## config.mk

```make
export PLATFORM = ihp-sg13g2
export DESIGN_NAME = lcd_refresh_ctrl
export DESIGN_NICKNAME = d
export VERILOG_FILES = /design/src/rtl/lcd_refresh_ctrl.sv
export SDC_FILE = /design/constraint.sdc
export NUM_CORES = 1
export LEC_CHECK = 0
export ABC_AREA = 1
export BUFFER_PORTS_ARGS = -buffer_cell sg13g2_buf_2
export CORE_MARGIN = 20
export CORE_UTILIZATION = 51
export DETAILED_ROUTE_END_ITERATION = 16
export HOLD_SLACK_MARGIN = 0.05
export PLACE_DENSITY = 0.78
export SYNTH_ARGS = -nofsm -noshare
export SYNTH_HDL_FRONTEND = slang
export SYNTH_SLANG_ARGS = --single-unit
```

## constraint.sdc

```tcl
create_clock -name clk_in -period 1.66 [get_ports clk_in]
set_input_delay 0.332 -clock clk_in [delete_from_list [all_inputs] [get_ports clk_in]]
set_output_delay 0.332 -clock clk_in [all_outputs]
set_load 0.005 [all_outputs]
```

## src/rtl/lcd_refresh_ctrl.sv

```systemverilog
// lcd_refresh_ctrl
// ----------------
// Drives a 16x2 HD44780-compatible character LCD in 8-bit write-only mode.
// After reset it waits out the panel power-up time, sends the initialisation
// command list, and then refreshes both rows continuously from shadow copies
// of the game engine's line buffers, with an idle gap between frames.
//
// Ports:
//   clk_in         in   1   system clock
//   rst_in         in   1   synchronous active-high reset
//   line1_in       in 128   top row, [127:120] = column 0 ... [7:0] = column 15
//   line2_in       in 128   bottom row, same byte order
//   freeze_in      in   1   when high at the end of the frame gap, hold off the next frame
//   lcd_rs_out     out  1   0 = command, 1 = data
//   lcd_rw_out     out  1   always 0 (write only)
//   lcd_e_out      out  1   enable strobe
//   lcd_db_out     out  8   data bus
//   init_done_out  out  1   high once the clear-display gap has elapsed
//   frame_done_out out  1   one-cycle pulse after the last byte of each frame
module lcd_refresh_ctrl #(
  parameter int E_HIGH    = 12,
  parameter int CMD_GAP   = 2500,
  parameter int CLEAR_GAP = 100000,
  parameter int PWR_WAIT  = 1000000,
  parameter int FRAME_GAP = 50000
) (
  input  logic         clk_in,
  input  logic         rst_in,
  input  logic [127:0] line1_in,
  input  logic [127:0] line2_in,
  input  logic         freeze_in,
  output logic         lcd_rs_out,
  output logic         lcd_rw_out,
  output logic         lcd_e_out,
  output logic [7:0]   lcd_db_out,
  output logic         init_done_out,
  output logic         frame_done_out
);

  // The shared counter is loaded with N-1 and a phase ends in the cycle it reads zero.
  localparam logic [23:0] E_HIGH_M1    = 24'(E_HIGH - 1);
  localparam logic [23:0] CMD_GAP_M1   = 24'(CMD_GAP - 1);
  localparam logic [23:0] CLEAR_GAP_M1 = 24'(CLEAR_GAP - 1);
  localparam logic [23:0] PWR_WAIT_M1  = 24'(PWR_WAIT - 1);
  localparam logic [23:0] FRAME_GAP_M1 = 24'(FRAME_GAP - 1);

  typedef enum logic [2:0] {
    ST_PWR   = 3'd0,
    ST_INIT  = 3'd1,
    ST_SNAP  = 3'd2,
    ST_ADDR1 = 3'd3,
    ST_DATA1 = 3'd4,
    ST_ADDR2 = 3'd5,
    ST_DATA2 = 3'd6,
    ST_GAP   = 3'd7
  } top_state_t;

  typedef enum logic [1:0] {
    BW_IDLE  = 2'd0,
    BW_SETUP = 2'd1,
    BW_EHI   = 2'd2,
    BW_HOLD  = 2'd3
  } bw_state_t;

  top_state_t    state_r, state_s;
  bw_state_t     bw_r, bw_s;
  logic [23:0]   cnt_r, cnt_s;
  logic [2:0]    idx_r, idx_s;
  logic [3:0]    col_r, col_s;
  logic          rs_r, rs_s;
  logic [7:0]    db_r, db_s;
  logic          e_r, e_s;
  logic          init_done_r, init_done_s;
  logic          frame_done_r, frame_done_s;
  logic [127:0]  shadow1_r, shadow2_r;
  logic          snap_s;
  logic          start_s;
  logic          start_rs_s;
  logic [7:0]    start_db_s;
  logic          byte_done_s;
  logic          is_clear_s;

  // Initialisation command list: 8-bit/2-line x3, display on, entry mode, clear.
  function automatic logic [7:0] init_cmd(input logic [2:0] idx);
    case (idx)
      3'd0:    return 8'h38;
      3'd1:    return 8'h38;
      3'd2:    return 8'h38;
      3'd3:    return 8'h0C;
      3'd4:    return 8'h06;
      3'd5:    return 8'h01;
      default: return 8'h00;
    endcase
  endfunction

  // Column 0 lives in the top byte of the row vector.
  function automatic logic [7:0] col_byte(input logic [127:0] line, input logic [3:0] col);
    logic [6:0] base;
    base = {4'd15 - col, 3'b000};
    return line[base +: 8];
  endfunction

  assign byte_done_s = (bw_r == BW_HOLD) && (cnt_r == 24'd0);
  // Only the clear command needs the long settle time; a data byte of 0x01 does not.
  assign is_clear_s  = (rs_r == 1'b0) && (db_r == 8'h01);

  // Next-state logic for the byte writer and the top-level sequencer.
  always_comb begin
    state_s      = state_r;
    bw_s         = bw_r;
    cnt_s        = cnt_r;
    idx_s        = idx_r;
    col_s        = col_r;
    rs_s         = rs_r;
    db_s         = db_r;
    e_s          = 1'b0;
    init_done_s  = init_done_r;
    frame_done_s = 1'b0;
    snap_s       = 1'b0;
    start_s      = 1'b0;
    start_rs_s   = 1'b0;
    start_db_s   = 8'h00;

    case (bw_r)
      BW_IDLE: begin
        bw_s = BW_IDLE;
      end
      BW_SETUP: begin
        bw_s  = BW_EHI;
        cnt_s = E_HIGH_M1;
      end
      BW_EHI: begin
        if (cnt_r == 24'd0) begin
          bw_s = BW_HOLD;
          if (is_clear_s) begin
            cnt_s = CLEAR_GAP_M1;
          end else begin
            cnt_s = CMD_GAP_M1;
          end
        end else begin
          cnt_s = cnt_r - 24'd1;
        end
      end
      BW_HOLD: begin
        if (cnt_r == 24'd0) begin
          bw_s = BW_IDLE;
        end else begin
          cnt_s = cnt_r - 24'd1;
        end
      end
      default: begin
        bw_s = BW_IDLE;
      end
    endcase

    // A new byte always starts in the cycle right after the previous HOLD,
    // so consecutive bytes are back to back.
    case (state_r)
      ST_PWR: begin
        if (cnt_r == 24'd0) begin
          state_s    = ST_INIT;
          idx_s      = 3'd0;
          start_s    = 1'b1;
          start_rs_s = 1'b0;
          start_db_s = init_cmd(3'd0);
        end else begin
          cnt_s = cnt_r - 24'd1;
        end
      end
      ST_INIT: begin
        if (byte_done_s) begin
          if (idx_r == 3'd5) begin
            state_s     = ST_SNAP;
            init_done_s = 1'b1;
          end else begin
            idx_s      = idx_r + 3'd1;
            start_s    = 1'b1;
            start_rs_s = 1'b0;
            start_db_s = init_cmd(idx_r + 3'd1);
          end
        end else begin
          state_s = ST_INIT;
        end
      end
      ST_SNAP: begin
        snap_s     = 1'b1;
        state_s    = ST_ADDR1;
        start_s    = 1'b1;
        start_rs_s = 1'b0;
        start_db_s = 8'h80;
      end
      ST_ADDR1: begin
        if (byte_done_s) begin
          state_s    = ST_DATA1;
          col_s      = 4'd0;
          start_s    = 1'b1;
          start_rs_s = 1'b1;
          start_db_s = col_byte(shadow1_r, 4'd0);
        end else begin
          state_s = ST_ADDR1;
        end
      end
      ST_DATA1: begin
        if (byte_done_s) begin
          if (col_r == 4'd15) begin
            state_s    = ST_ADDR2;
            col_s      = 4'd0;
            start_s    = 1'b1;
            start_rs_s = 1'b0;
            start_db_s = 8'hC0;
          end else begin
            col_s      = col_r + 4'd1;
            start_s    = 1'b1;
            start_rs_s = 1'b1;
            start_db_s = col_byte(shadow1_r, col_r + 4'd1);
          end
        end else begin
          state_s = ST_DATA1;
        end
      end
      ST_ADDR2: begin
        if (byte_done_s) begin
          state_s    = ST_DATA2;
          col_s      = 4'd0;
          start_s    = 1'b1;
          start_rs_s = 1'b1;
          start_db_s = col_byte(shadow2_r, 4'd0);
        end else begin
          state_s = ST_ADDR2;
        end
      end
      ST_DATA2: begin
        if (byte_done_s) begin
          if (col_r == 4'd15) begin
            state_s      = ST_GAP;
            col_s        = 4'd0;
            cnt_s        = FRAME_GAP_M1;
            frame_done_s = 1'b1;
          end else begin
            col_s      = col_r + 4'd1;
            start_s    = 1'b1;
            start_rs_s = 1'b1;
            start_db_s = col_byte(shadow2_r, col_r + 4'd1);
          end
        end else begin
          state_s = ST_DATA2;
        end
      end
      ST_GAP: begin
        // freeze_in only matters once the gap has fully elapsed.
        if (cnt_r == 24'd0) begin
          if (freeze_in) begin
            state_s = ST_GAP;
          end else begin
            state_s = ST_SNAP;
          end
        end else begin
          cnt_s = cnt_r - 24'd1;
        end
      end
      default: begin
        state_s = ST_PWR;
        cnt_s   = PWR_WAIT_M1;
      end
    endcase

    // rs/db are only ever updated on entry to SETUP, so they are stable
    // through the strobe and the hold time.
    if (start_s) begin
      bw_s = BW_SETUP;
      rs_s = start_rs_s;
      db_s = start_db_s;
    end else begin
      rs_s = rs_r;
      db_s = db_r;
    end

    e_s = (bw_s == BW_EHI);
  end

  // State, counter, registered LCD outputs and row shadows.
  always_ff @(posedge clk_in) begin
    if (rst_in) begin
      state_r      <= ST_PWR;
      bw_r         <= BW_IDLE;
      cnt_r        <= PWR_WAIT_M1;
      idx_r        <= 3'd0;
      col_r        <= 4'd0;
      rs_r         <= 1'b0;
      db_r         <= 8'h00;
      e_r          <= 1'b0;
      init_done_r  <= 1'b0;
      frame_done_r <= 1'b0;
      shadow1_r    <= {16{8'h20}};
      shadow2_r    <= {16{8'h20}};
    end else begin
      state_r      <= state_s;
      bw_r         <= bw_s;
      cnt_r        <= cnt_s;
      idx_r        <= idx_s;
      col_r        <= col_s;
      rs_r         <= rs_s;
      db_r         <= db_s;
      e_r          <= e_s;
      init_done_r  <= init_done_s;
      frame_done_r <= frame_done_s;
      if (snap_s) begin
        shadow1_r <= line1_in;
        shadow2_r <= line2_in;
      end else begin
        shadow1_r <= shadow1_r;
        shadow2_r <= shadow2_r;
      end
    end
  end

  assign lcd_rs_out     = rs_r;
  assign lcd_rw_out     = 1'b0;
  assign lcd_e_out      = e_r;
  assign lcd_db_out     = db_r;
  assign init_done_out  = init_done_r;
  assign frame_done_out = frame_done_r;

endmodule

```

# After elaboration in Yosys (flattened, before gate mapping)
# Cells that the tools add are included.
dict set report word_totals {
  regBits 304
  in_bits 259
  output_inout_bits 13
  wordCells 120
}
dict set report classes {
  n_addsub 4
  eq_ne 28
  shift 2
  mux 53
  n_bitwise 3
  reduce_logical 18
}
# operator n
set op_table {}
lappend op_table {{128-bit by 8-bit indexed part select with 8-bit output} 2}
lappend op_table {{24-bit two-way mux} 5}
lappend op_table {{24-bit case mux with 3 select lines} 1}
lappend op_table {{8-bit case mux with 7 select lines} 1}
lappend op_table {{8-bit two-way mux} 6}
lappend op_table {{24-bit case mux with 2 select lines} 1}
lappend op_table {{3-bit two-way mux} 13}
lappend op_table {{24-bit logical NOT} 1}
lappend op_table {{3-bit case mux with 8 select lines} 1}
lappend op_table {{6-bit case mux with 4 select lines} 1}
lappend op_table {{24-bit by 1-bit subtractor with 24-bit output (second input constant)} 1}
lappend op_table {{3-bit == test (second input constant)} 7}
lappend op_table {{6-bit two-way mux} 3}
lappend op_table {{17-bit two-way mux} 1}
lappend op_table {{3-bit by 2-bit == test with 1-bit output (second input constant)} 4}
lappend op_table {{4-bit two-way mux} 3}
lappend op_table {{3-bit inequality test (second input constant)} 3}
lappend op_table {{3-bit OR reduction} 3}
lappend op_table {{8-bit by 1-bit == test with 1-bit output (second input constant)} 1}
lappend op_table {{1-bit two-way mux} 8}
lappend op_table {{2-bit two-way mux} 4}
lappend op_table {{2-bit inequality test (second input constant)} 4}
lappend op_table {{2-bit case mux with 4 select lines} 1}
lappend op_table {{4-bit case mux with 2 select lines} 1}
lappend op_table {{other kinds (20)} 32}

# Longest topological paths before layout
# Gate-level depths: netlist (run 1).
dict set report logic_depth {
  depth_word 8
  ltp_mapped 18
}

# Worst setup path after synthesis (run 1)
# No wires, ideal clock.
dict set report synth_timing {
  path_kind {register -> register}
  from {register cnt_r[0]}
  to {register db_r[6], in the netlist lcd_db_out[6]}
  setup_ps 118
  t_arrival_ps 1659
  required_time_ps 1542
  slack_ps -117
  path_stages_with_launch 18
  path_buffers 3
  cell_sequence {dfrbpq_1 nor2_2 nand3_1 buf_4 nor3_2 nand4_1 nor3_2 buf_8 nand2_2 nor2b_2 nand2_2 nand2_2 nor2_2 buf_8 nand2_2 inv_8 nor2_2 nor2_1}
}
dict set report synth_via {
  elab_chain_len 4
  word_cells_on_any_way 12
  cone_classes {mux: 10; reduce/logical: 2}
}
# element line_no
set synth_lines {}
lappend synth_lines {{from (decl)} 67} ;# logic [23:0] cnt_r, cnt_s;
lappend synth_lines {{from (signal assigned)} 299} ;# cnt_r <= cnt_s;
lappend synth_lines {{24-bit logical NOT *} {103, 160}}
lappend synth_lines {{1-bit logical AND} 103} ;# assign byte_done_s = (bw_r == BW_HOLD) && (cnt_r == 24'd0);
lappend synth_lines {{8-bit two-way mux (tied with other cells)} 233} ;# if (byte_done_s) begin
lappend synth_lines {{8-bit case mux with 7 select lines / 1-bit case mux with 5 select lines (equally long branches)} 158} ;# case (state_r)
lappend synth_lines {{to (signal assigned)} 303} ;# db_r <= db_s;
lappend synth_lines {{to (decl)} 71} ;# logic [7:0] db_r, db_s;
# Every way passes the cells marked *; elsewhere a longest branch is shown, timed or not.
# A chain may end at the register's enable or synchronous reset.

# Worst setup path in the final report (run 1)
dict set report layout_timing {
  from {register cnt_r[1]}
  to {register cnt_r[10]}
}
dict set report layout_via {
  elab_chain_len 6
  word_cells_on_any_way 10
  cone_classes {add/sub: 1; mux: 7; reduce/logical: 2}
}
# element line_no
set layout_lines {}
lappend layout_lines {{24-bit by 1-bit subtractor with 24-bit output / 24-bit logical NOT (equally long branches)} --}
lappend layout_lines {{24-bit two-way mux (on tied branches)} {145, 133}}
lappend layout_lines {{24-bit case mux with 3 select lines} 124} ;# case (bw_r)
lappend layout_lines {{24-bit two-way mux} 234} ;# if (col_r == 4'd15) begin
lappend layout_lines {{24-bit two-way mux} 233}
lappend layout_lines {{24-bit case mux with 2 select lines *} 158}
# Marked as above.

==> impl_metrics.env, run 1 <==
export IMPL_fin_tns_setup_ns=-1.09
export IMPL_ant_nets=0
export IMPL_rsz0062_at_grt="yes"
export IMPL_cts_tree="done"
export IMPL_synth_seq_cells=304
export IMPL_synth_ff_type="dfrbpq_1"
export IMPL_worstReg2RegStart="cnt_r[1]"
export IMPL_irDropWorstVdd_mv=19.4
export IMPL_core_area_um2=53900
export IMPL_place_gp_congestion=0.595
export IMPL_synth_warnings=1
export IMPL_critical_path_arrival_ns=1.95
export IMPL_drv_fanout=0
export IMPL_fin_worst_skew_ns=0.0120
export IMPL_avgSynthCellArea_um2=14.8
export IMPL_drt_pre_antenna_iters=5
export IMPL_gr_total_overflow=0
export IMPL_p_leak_uw=1.28
export IMPL_numClockSinks=304
export IMPL_die_h_um=274
export IMPL_synthTopCellsByArea="dfrbpq_1 (53%), a21oi_1 (11%), o21ai_1 (9.9%), inv_1 (6.3%), nand2_1 (3.7%)"
export IMPL_slew_violations=0
export IMPL_use_metal2_pct=30.3
export IMPL_hold_path_class="in2reg"
export IMPL_finalSetupViolCount=24
export IMPL_n_antenna_cell=0
export IMPL_io_pin_count=272
export IMPL_die_w_um=274
export IMPL_area_growth_pct=32.2
export IMPL_vias=15600
export IMPL_clk_pin_slew_ns=0.03
export IMPL_cp_startpoint="cnt_r[1]"
export IMPL_slew_headroom_pct=88.5
export IMPL_startpoint_type="flip-flop"
export IMPL_total_power_uw=17400
export IMPL_cts_buffers=47
export IMPL_syn_area_um2=28000
export IMPL_synth_comb_area_leader="compound AO/OA/AOI/OAI gates"
export IMPL_drt_initial_drc_count=1005
export IMPL_port_buffers=270
export IMPL_hpwl_um=60700
export IMPL_clk_latency_ns=0.31
export IMPL_die_area_um2=75100
export IMPL_h_tree_depth=3
export IMPL_violations="negative setup slack"
export IMPL_use_metal4_pct=0.592
export IMPL_drv_cap=0
export IMPL_finalCritPeriodShare_pct=106
export IMPL_fp_row_count=61
export IMPL_ff2ff_setup_slack_ns=-0.10
export IMPL_grt_max_degree=9
export IMPL_synth_top_area_cell="dfrbpq_1"
export IMPL_min_from="line2_in[35]"
export IMPL_layout_min_cycle_time_ns=1.76
export IMPL_initial_utilization_pct=51.9
export IMPL_drt_wirelength_per_cell_um=27.3
export IMPL_remaining_drc_errors=0
export IMPL_finalWorstSetupSlack_ns=-0.101
export IMPL_syn_inst=1892
export IMPL_hold_viol_final=0
export IMPL_yosys_area_share_simple_pct=11.4
export IMPL_tightest_slew_ns=0.289
export IMPL_ctsRootBufferMaster="buf_8"
export IMPL_synth_cell_type_count=30
export IMPL_first_global_vias=15800
export IMPL_grt_antenna_before_repair=0
export IMPL_fin_nets=2977
export IMPL_synth_xor_area_share_pct=0.675
export IMPL_path_class="reg2reg"
export IMPL_drive_gt1_share_pct=17.6
export IMPL_synth_compound_area_share_pct=24.4
export IMPL_synthMuxAreaShare_pct=0
export IMPL_use_metal3_pct=20.4
export IMPL_wl_um=74100
export IMPL_setup_worst_path_end_class="flip-flop"
export IMPL_tap_cells=0
export IMPL_grt_busiest_layer="Metal2"
export IMPL_grt_usage_pct=12.6
export IMPL_outcome="complete, but fails checks"
export IMPL_holdBufCountCts=0
export IMPL_powerDensity_nw_per_um2=470
export IMPL_required_ns=1.84
export IMPL_grt_pass1_wl_um=111000
export IMPL_cts_buffer_depth=3
export IMPL_fin_util_pct=68.5
export IMPL_fmax_mhz=568
export IMPL_worst_path_max_fanout=3
export IMPL_ys_seq_area_share_pct=53.3
export IMPL_yosys_area_top_type_share_pct=53.3
export IMPL_vias_per_cell=5.76
synthesized netlist by cell type, types with 3 or more instances:
cell type / number
a21o_1: 4
a21oi_1: 326
a221oi_1: 6
a22oi_1: 89
buf_1: 131
buf_4: 3
dfrbpq_1: 304
inv_1: 322
nand2_1: 144
nand2_2: 7
nand2b_1: 8
nand3_1: 63
nand3b_1: 8
nand4_1: 20
nor2_1: 82
nor2_2: 14
nor2b_1: 7
nor2b_2: 3
nor3_1: 17
nor3_2: 3
nor4_1: 4
o21ai_1: 305
xnor2_1: 11
registers in the layout, summed over array words and instances, names as in the netlist, 2 cells and up:
name,cells
bw_r,2
cnt_r,24
col_r,4
idx_r,3
lcd_db_out,8
shadow1_r,128
shadow2_r,128
state_r,3
cell type report:
type | count | area [um2]
Clock buffer | 49 | 2030
Fill cell | 2684 | 17000
Inverter | 323 | 1780
Multi-Input combinational cell | 1125 | 10300
Sequential cell | 304 | 14900
Tie cell | 305 | 2210
Timing Repair Buffer | 612 | 5690
stage by stage:
step           instance area [um2]  worst slack, ns  cells  hold slack [ns]
2_1_floorplan                30200           -0.100   2195            0.267
4_1_cts                      36800          -0.0690   2713            0.156
6_report                     36900           -0.101   2718            0.187
3_5_place_dp                 34500           -0.135   2645            0.289
5_1_grt                      36900           -0.234   2718            0.147
3_3_place_gp                 34500          -0.0810   2643            0.279
layout by cell type, fill, tap and decap left out, types with 6 or more instances in the layout:
| master | count |
|---|---|
| inv_1 | 319 |
| nand3b_1 | 8 |
| buf_4 | 13 |
| nor3_2 | 8 |
| nor2b_1 | 6 |
| buf_1 | 244 |
| nand2b_1 | 8 |
| nor2_2 | 24 |
| xnor2_1 | 11 |
| nand3_1 | 63 |
| o21ai_1 | 305 |
| nand2_1 | 135 |
| nor2_1 | 72 |
| buf_2 | 320 |
| tiehi | 304 |
| buf_8 | 44 |
| buf_16 | 40 |
| a221oi_1 | 6 |
| nand2_2 | 16 |
| nand4_1 | 20 |
| a22oi_1 | 89 |
| a21oi_1 | 323 |
| nor3_1 | 12 |
| dfrbpq_1 | 302 |
critical path: stages, from the launching register on:
cell and delay, ns:
dfrbpq_2 0.18, nor2_2 0.06, nand3_1 0.15, nor3_2 0.16
buf_1 0.11, nand3_1 0.12, nor2b_2 0.08, nand3_1 0.13
buf_2 0.13, nor3_2 0.11, buf_2 0.12, inv_1 0.05
o21ai_1 0.06, a22oi_1 0.11, nor3_2 0.07
logic make-up after synthesis:
group           Yosys count
compound gates          730
xor+xnor                 13
buf+inv                 461
flops                   304
other cells               2
simple gates            382
routing by layer:
metal | up-vias | routed length [um]
Metal4 | 2 | 4000
Metal2 | 7167 | 36300
Metal1 | 7910 | -
Metal3 | 568 | 33800
Metal5 | - | 8
power breakdown:
part / internal (uW) / total, uW / switching (uW)
Clock: 3890 / 6020 / 2130
Combinational: 514 / 1300 / 783
Sequential: 9980 / 10000 / 62.2
Total: 14400 / 17400 / 2980
final timing paths:
path / end / cells past startpoint
max: cnt_r[10] / 14
min: shadow2_r[35] / 3
max reg2reg: cnt_r[10] / 14
min reg2reg: init_done_out / 2
what timing repair did:
item	4_1_cts	5_1_grt
endpoints found under the setup margin	18	47
resized for setup	27	25
pin swaps	20	17
setup buffers	19	12
(Power assumes the default switching activity.)
==> run 2, diff against run 1 <==
--- a/config.mk
+++ b/config.mk
@@ -12,6 +12,7 @@
 export DETAILED_ROUTE_END_ITERATION = 16
 export HOLD_SLACK_MARGIN = 0.05
 export PLACE_DENSITY = 0.78
+export SETUP_SLACK_MARGIN = 0.02
 export SYNTH_ARGS = -nofsm -noshare
 export SYNTH_HDL_FRONTEND = slang
 export SYNTH_SLANG_ARGS = --single-unit
==> impl_metrics.env, run 2 (synthesized netlist as in run 1, its figures left out) <==
export IMPL_port_buffers=270
export IMPL_worst_path_max_fanout=3
export IMPL_dp_cells=2645
export IMPL_fin_util_pct=68.6
export IMPL_cpMaxStageDelayCell="dfrbpq_2"
export IMPL_gr_total_overflow=0
export IMPL_n_antenna_cell=0
export IMPL_area_growth_pct=32.3
export IMPL_rsz0062_at_grt="yes"
export IMPL_drv_cap=0
export IMPL_p_switching_uw=3000
export IMPL_drt_wirelength_per_cell_um=27.3
export IMPL_required_ns=1.84
export IMPL_hpwl_um=60700
export IMPL_min_from="line2_in[35]"
export IMPL_powerDensity_nw_per_um2=470
export IMPL_first_global_vias=15800
export IMPL_r2r_end="cnt_r[10]"
export IMPL_drive_gt1_share_pct=17.6
export IMPL_startpoint_type="flip-flop"
export IMPL_dr_wl_metal3_um=33800
export IMPL_pwr_share_comb_pct=7.6
export IMPL_p_int_uw=14400
export IMPL_power_clock_fraction_pct=34.7
export IMPL_cp_cell_sequence="nor2_2, nand3_1, nor3_2, buf_1, nand3_1, nor2b_2, nand3_1, buf_2, nor3_2, buf_2, inv_1, o21ai_1, a22oi_1, nor3_2"
export IMPL_cts_buffer_depth=3
export IMPL_ant_nets=0
export IMPL_placement_cell_area_um2=34500
export IMPL_tap_cells=0
export IMPL_grt_pass1_wl_um=111000
export IMPL_place_gp_congestion=0.595
export IMPL_numClockSinks=304
export IMPL_finalWorstSetupSlack_ns=-0.0969
export IMPL_hold_end="shadow2_r[35]"
export IMPL_grt_usage_pct=12.6
export IMPL_slew_violations=0
export IMPL_wl_metal2_um=36600
export IMPL_finalCritPeriodShare_pct=106
export IMPL_core_area_um2=53900
export IMPL_slew_headroom_pct=89.1
export IMPL_layout_min_cycle_time_ns=1.76
export IMPL_h_tree_depth=3
export IMPL_die_w_um=274
export IMPL_stdcell_count=2721
export IMPL_grt_max_degree=9
export IMPL_outcome="complete, but fails checks"
export IMPL_fp_row_count=61
export IMPL_wl_um=74200
export IMPL_tightest_slew_ns=0.274
export IMPL_postLayoutCellArea_um2=37000
export IMPL_die_h_um=274
export IMPL_clk_pin_slew_ns=0.03
export IMPL_n_fill_cell=2682
export IMPL_drt_pre_antenna_iters=5
export IMPL_ctsRootBufferMaster="buf_8"
export IMPL_vias=15700
export IMPL_wl_metal4_um=3840
export IMPL_min_delay_path_depth=3
export IMPL_irDropWorstVdd_mv=19.6
export IMPL_worstReg2RegStart="cnt_r[1]"
export IMPL_clk_latency_ns=0.31
export IMPL_violations="negative setup slack"
export IMPL_final_common_cell="a21oi_1"
export IMPL_layout_common_cells="a21oi_1 (323), buf_2 (320), inv_1 (319)"
export IMPL_critPathMaxStageDelay_ns=0.18
export IMPL_drv_fanout=0
export IMPL_total_power_uw=17400
export IMPL_die_area_um2=75100
export IMPL_remaining_drc_errors=0
export IMPL_cts_tree="done"
export IMPL_critical_path_arrival_ns=1.94
export IMPL_fmax_mhz=569
export IMPL_holdBufCountCts=0
export IMPL_cts_buffers=47
export IMPL_io_pin_count=272
export IMPL_ff2ff_path_depth=14
export IMPL_drt_initial_drc_count=1023
export IMPL_reg_top3="shadow1_r x128, shadow2_r x128, cnt_r x24"
export IMPL_ff2ff_setup_slack_ns=-0.1
export IMPL_grt_antenna_before_repair=0
export IMPL_pwr_share_seq_pct=57.8
export IMPL_hold_path_class="in2reg"
export IMPL_setup_worst_path_end_class="flip-flop"
export IMPL_p_leak_uw=1.27
export IMPL_fin_nets=2980
export IMPL_swShare_pct=17.2
export IMPL_fin_worst_skew_ns=0.0107
export IMPL_initial_utilization_pct=51.9
export IMPL_vias_per_cell=5.76
export IMPL_finalSetupViolCount=24
export IMPL_path_class="reg2reg"
export IMPL_cp_startpoint="cnt_r[1]"
export IMPL_hold_viol_final=0
-- run 2: cell count changes in the layout (fill, tap and decap cells not counted) --
cell,change
buf_1,+2
nand2_2,+1
nor2_1,+1
nand2_1,-1
nor2_2,-1
buf_8,+1
-- run 2: repair_timing --
item,4_1_cts,5_1_grt
resized for setup,27,26
cloned,0,0
endpoints found under the hold margin,0,0
setup buffers,21,12
pin swaps,23,16
setup endpoints to repair,21,47
-- run 2: power groups by stage --
stage	Clock [uW]	Sequential [uW]	Combinational (uW)
after floorplan	0	10100	674
after global placement	0	10100	1210
after detailed placement	0	10100	1240
after CTS	6020	10000	1250
after global routing	6260	10000	1450
final	6030	10000	1310
-- run 2: critical path, delay by kind of cell (launching register included) --
kind / cells / cell delay, ns
AND/OR/NAND/NOR: 8 / 0.87
AO/OA/AOI/OAI: 2 / 0.16
buffers and inverters: 4 / 0.40
flip-flops: 1 / 0.18
-- run 2: through the flow --
step | hold slack, ns | setup TNS [ns] | worst slack [ns]
floorplan | 0.267 | -0.861 | -0.100
global placement | 0.279 | -0.164 | -0.0810
detailed placement | 0.289 | -0.585 | -0.135
CTS | 0.156 | -0.667 | -0.0690
global route | 0.147 | -5.24 | -0.218
finish | 0.185 | -1.09 | -0.0969
-- run 2: layer usage --
metal / global-route usage [%] / vias up / share of wire, %
Metal5: 0 / - / 0.015
Metal4: 0.592 / 6 / 5.2
Metal3: 20.4 / 576 / 46
Metal2: 30.3 / 7181 / 49
Metal1: - / 7910 / -
-- run 2: final cells by class --
| cell class | count | area, um2 | area share [%] |
|---|---|---|---|
| tie | 305 | 2210 | 5.99 |
| multi-input combinational | 1125 | 10300 | 28.0 |
| inverter | 323 | 1780 | 4.80 |
| sequential | 304 | 14900 | 40.3 |
| clock buffer | 49 | 2030 | 5.48 |
| timing repair buffer | 615 | 5730 | 15.5 |
-- run 2: worst max path at each step --
stage | end | slack (ns) | depth (start not counted)
finish | cnt_r[10] | -0.1 | 14
CTS | lcd_db_out[4] | -0.07 | 15
global route | cnt_r[10] | -0.22 | 14
global placement | lcd_db_out[6] | -0.08 | 13
floorplan | lcd_db_out[6] | -0.10 | 17
detailed placement | lcd_db_out[6] | -0.13 | 13
==> run 3, diff against run 2 <==
--- a/config.mk
+++ b/config.mk
@@ -16,3 +16,4 @@
 export SYNTH_ARGS = -nofsm -noshare
 export SYNTH_HDL_FRONTEND = slang
 export SYNTH_SLANG_ARGS = --single-unit
+export TNS_END_PERCENT = 20
==> impl_metrics.env, run 3 (synthesized netlist as in run 1, its figures left out) <==
export IMPL_finalCritPeriodShare_pct=105
export IMPL_violations="negative setup slack"
export IMPL_first_global_vias=15700
export IMPL_gr_total_overflow=0
export IMPL_grt_max_degree=9
export IMPL_layout_min_cycle_time_ns=1.75
export IMPL_fin_tns_setup_ns=-0.521
export IMPL_use_metal3_pct=20.7
export IMPL_h_tree_depth=3
export IMPL_outcome="complete, but fails checks"
export IMPL_min_delay_path_depth=3
export IMPL_grt_pass1_wl_um=109000
export IMPL_ant_nets=0
export IMPL_hold_end="shadow1_r[111]"
export IMPL_hpwl_um=59700
export IMPL_n_antenna_cell=0
export IMPL_fp_row_count=61
export IMPL_p_leak_uw=1.30
export IMPL_required_ns=1.85
export IMPL_vias_per_cell=5.68
export IMPL_drive_gt1_share_pct=16.9
export IMPL_vias=15400
export IMPL_layout_common_cells="a21oi_1 (320), inv_1 (318), buf_2 (318)"
export IMPL_fin_worst_skew_ns=0.00972
export IMPL_ff2ff_setup_slack_ns=-0.09
export IMPL_drv_fanout=0
export IMPL_rsz0062_at_grt="yes"
export IMPL_place_gp_congestion=0.595
export IMPL_numClockSinks=304
export IMPL_use_metal4_pct=0.415
export IMPL_ctsRootBufferMaster="buf_8"
export IMPL_drv_cap=0
export IMPL_irDropWorstVdd_mv=20.0
export IMPL_pwr_share_seq_pct=57.8
export IMPL_p_int_uw=14400
export IMPL_use_metal2_pct=29.2
export IMPL_min_from="line1_in[111]"
export IMPL_pwr_share_comb_pct=7.5
export IMPL_startpoint_type="flip-flop"
export IMPL_area_growth_pct=30.7
export IMPL_slew_violations=0
export IMPL_fin_nets=2966
export IMPL_tightest_slew_ns=0.287
export IMPL_hold_viol_final=0
export IMPL_total_power_uw=17400
export IMPL_cts_buffer_depth=3
export IMPL_finalSetupViolCount=18
export IMPL_swShare_pct=17.2
export IMPL_remaining_drc_errors=0
export IMPL_grt_antenna_before_repair=0
export IMPL_worstReg2RegStart="col_r[0]"
export IMPL_reg_top3="shadow1_r x128, shadow2_r x128, cnt_r x24"
export IMPL_wl_um=72800
export IMPL_grt_busiest_layer="Metal2"
export IMPL_tap_cells=0
export IMPL_die_area_um2=75100
export IMPL_port_buffers=270
export IMPL_ff2ff_path_depth=13
export IMPL_drt_pre_antenna_iters=4
export IMPL_hold_path_class="in2reg"
export IMPL_io_pin_count=272
export IMPL_fin_util_pct=67.8
export IMPL_grt_usage_pct=12.4
export IMPL_fmax_mhz=571
export IMPL_critical_path_arrival_ns=1.94
export IMPL_power_clock_fraction_pct=34.7
export IMPL_die_w_um=274
export IMPL_initial_utilization_pct=51.9
export IMPL_powerDensity_nw_per_um2=475
export IMPL_worst_path_max_fanout=8
export IMPL_p_switching_uw=2990
export IMPL_die_h_um=274
export IMPL_cts_tree="done"
export IMPL_final_common_cell="a21oi_1"
export IMPL_hold_ws_ns=0.187
export IMPL_n_fill_cell=2649
export IMPL_clk_pin_slew_ns=0.03
export IMPL_core_area_um2=53900
export IMPL_path_class="reg2reg"
export IMPL_slew_headroom_pct=88.6
export IMPL_drt_initial_drc_count=967
export IMPL_r2r_end="lcd_db_out[4]"
export IMPL_setup_worst_path_end_class="flip-flop"
export IMPL_clk_latency_ns=0.31
export IMPL_cts_buffers=47
export IMPL_finalWorstSetupSlack_ns=-0.0908
export IMPL_drt_wirelength_per_cell_um=26.9
-- run 3: cell count changes in the layout (fill, tap and decap cells not counted), moves of 3 or more --
| cell | change |
|---|---|
| a21oi_2 | +3 |
| buf_8 | -20 |
| a21oi_1 | -3 |
| buf_1 | +9 |
-- run 3: power groups by stage --
stage | Combinational (uW) | Sequential, uW | Clock [uW]
detailed placement | 1230 | 10100 | 0
global placement | 1210 | 10100 | 0
CTS | 1250 | 10000 | 6010
global route | 1450 | 10100 | 6270
finish | 1300 | 10000 | 6020
floorplan | 674 | 10100 | 0
-- run 3: worst max-delay path, cell delays in order, from the launching register on --
cell and delay, ns:
dfrbpq_1 0.22, nand2_2 0.11, inv_1 0.07, nor2_1 0.05, nor2_1 0.14, buf_8 0.14
buf_2 0.12, nand4_1 0.22, a22oi_1 0.20, nor2_1 0.08, nor2_1 0.09, nand3_1 0.10
nor2_2 0.06, nor2_1 0.03
-- run 3: cell type report --
type                    instances  area (um2)  area share (%)
flip-flops and latches        304       14900            40.8
multi-input cells            1125       10300            28.3
repair buffers                601        5290            14.5
tie cells                     305        2210            6.06
clock buffers                  49        2030            5.54
inverters                     323        1780            4.87
-- run 3: worst max path at each step --
stage,startpoint,to,slack (ns),depth (start not counted)
2_1_floorplan,cnt_r[1],lcd_db_out[6],-0.10,17
3_3_place_gp,col_r[0],lcd_db_out[2],-0.17,13
3_5_place_dp,col_r[0],lcd_db_out[4],-0.28,13
4_1_cts,col_r[0],lcd_db_out[4],-0.03,13
5_1_grt,cnt_r[6],lcd_db_out[6],-0.20,15
6_report,col_r[0],lcd_db_out[4],-0.09,13
-- run 3: metal layers --
layer   wire length, um  vias to the layer above
Metal1                -                     7889
Metal5                8                        -
Metal2            35400                     6966
Metal3            33800                      503
Metal4             3530                        6
-- run 3: metrics by stage --
step | cell area [um2] | std cells | setup slack [ns]
floorplan | 30200 | 2195 | -0.100
finish | 36600 | 2707 | -0.0908
global placement | 34100 | 2640 | -0.174
CTS | 36300 | 2699 | -0.0312
detailed placement | 34100 | 2642 | -0.282
global route | 36600 | 2707 | -0.203
-- run 3: timing repair --
item                       in CTS  in global routing
setup endpoints to repair      44                 67
setup buffers                   8                  9
hold buffers                    0                  0
pin swaps                      12                 19
resized for setup              25                 33
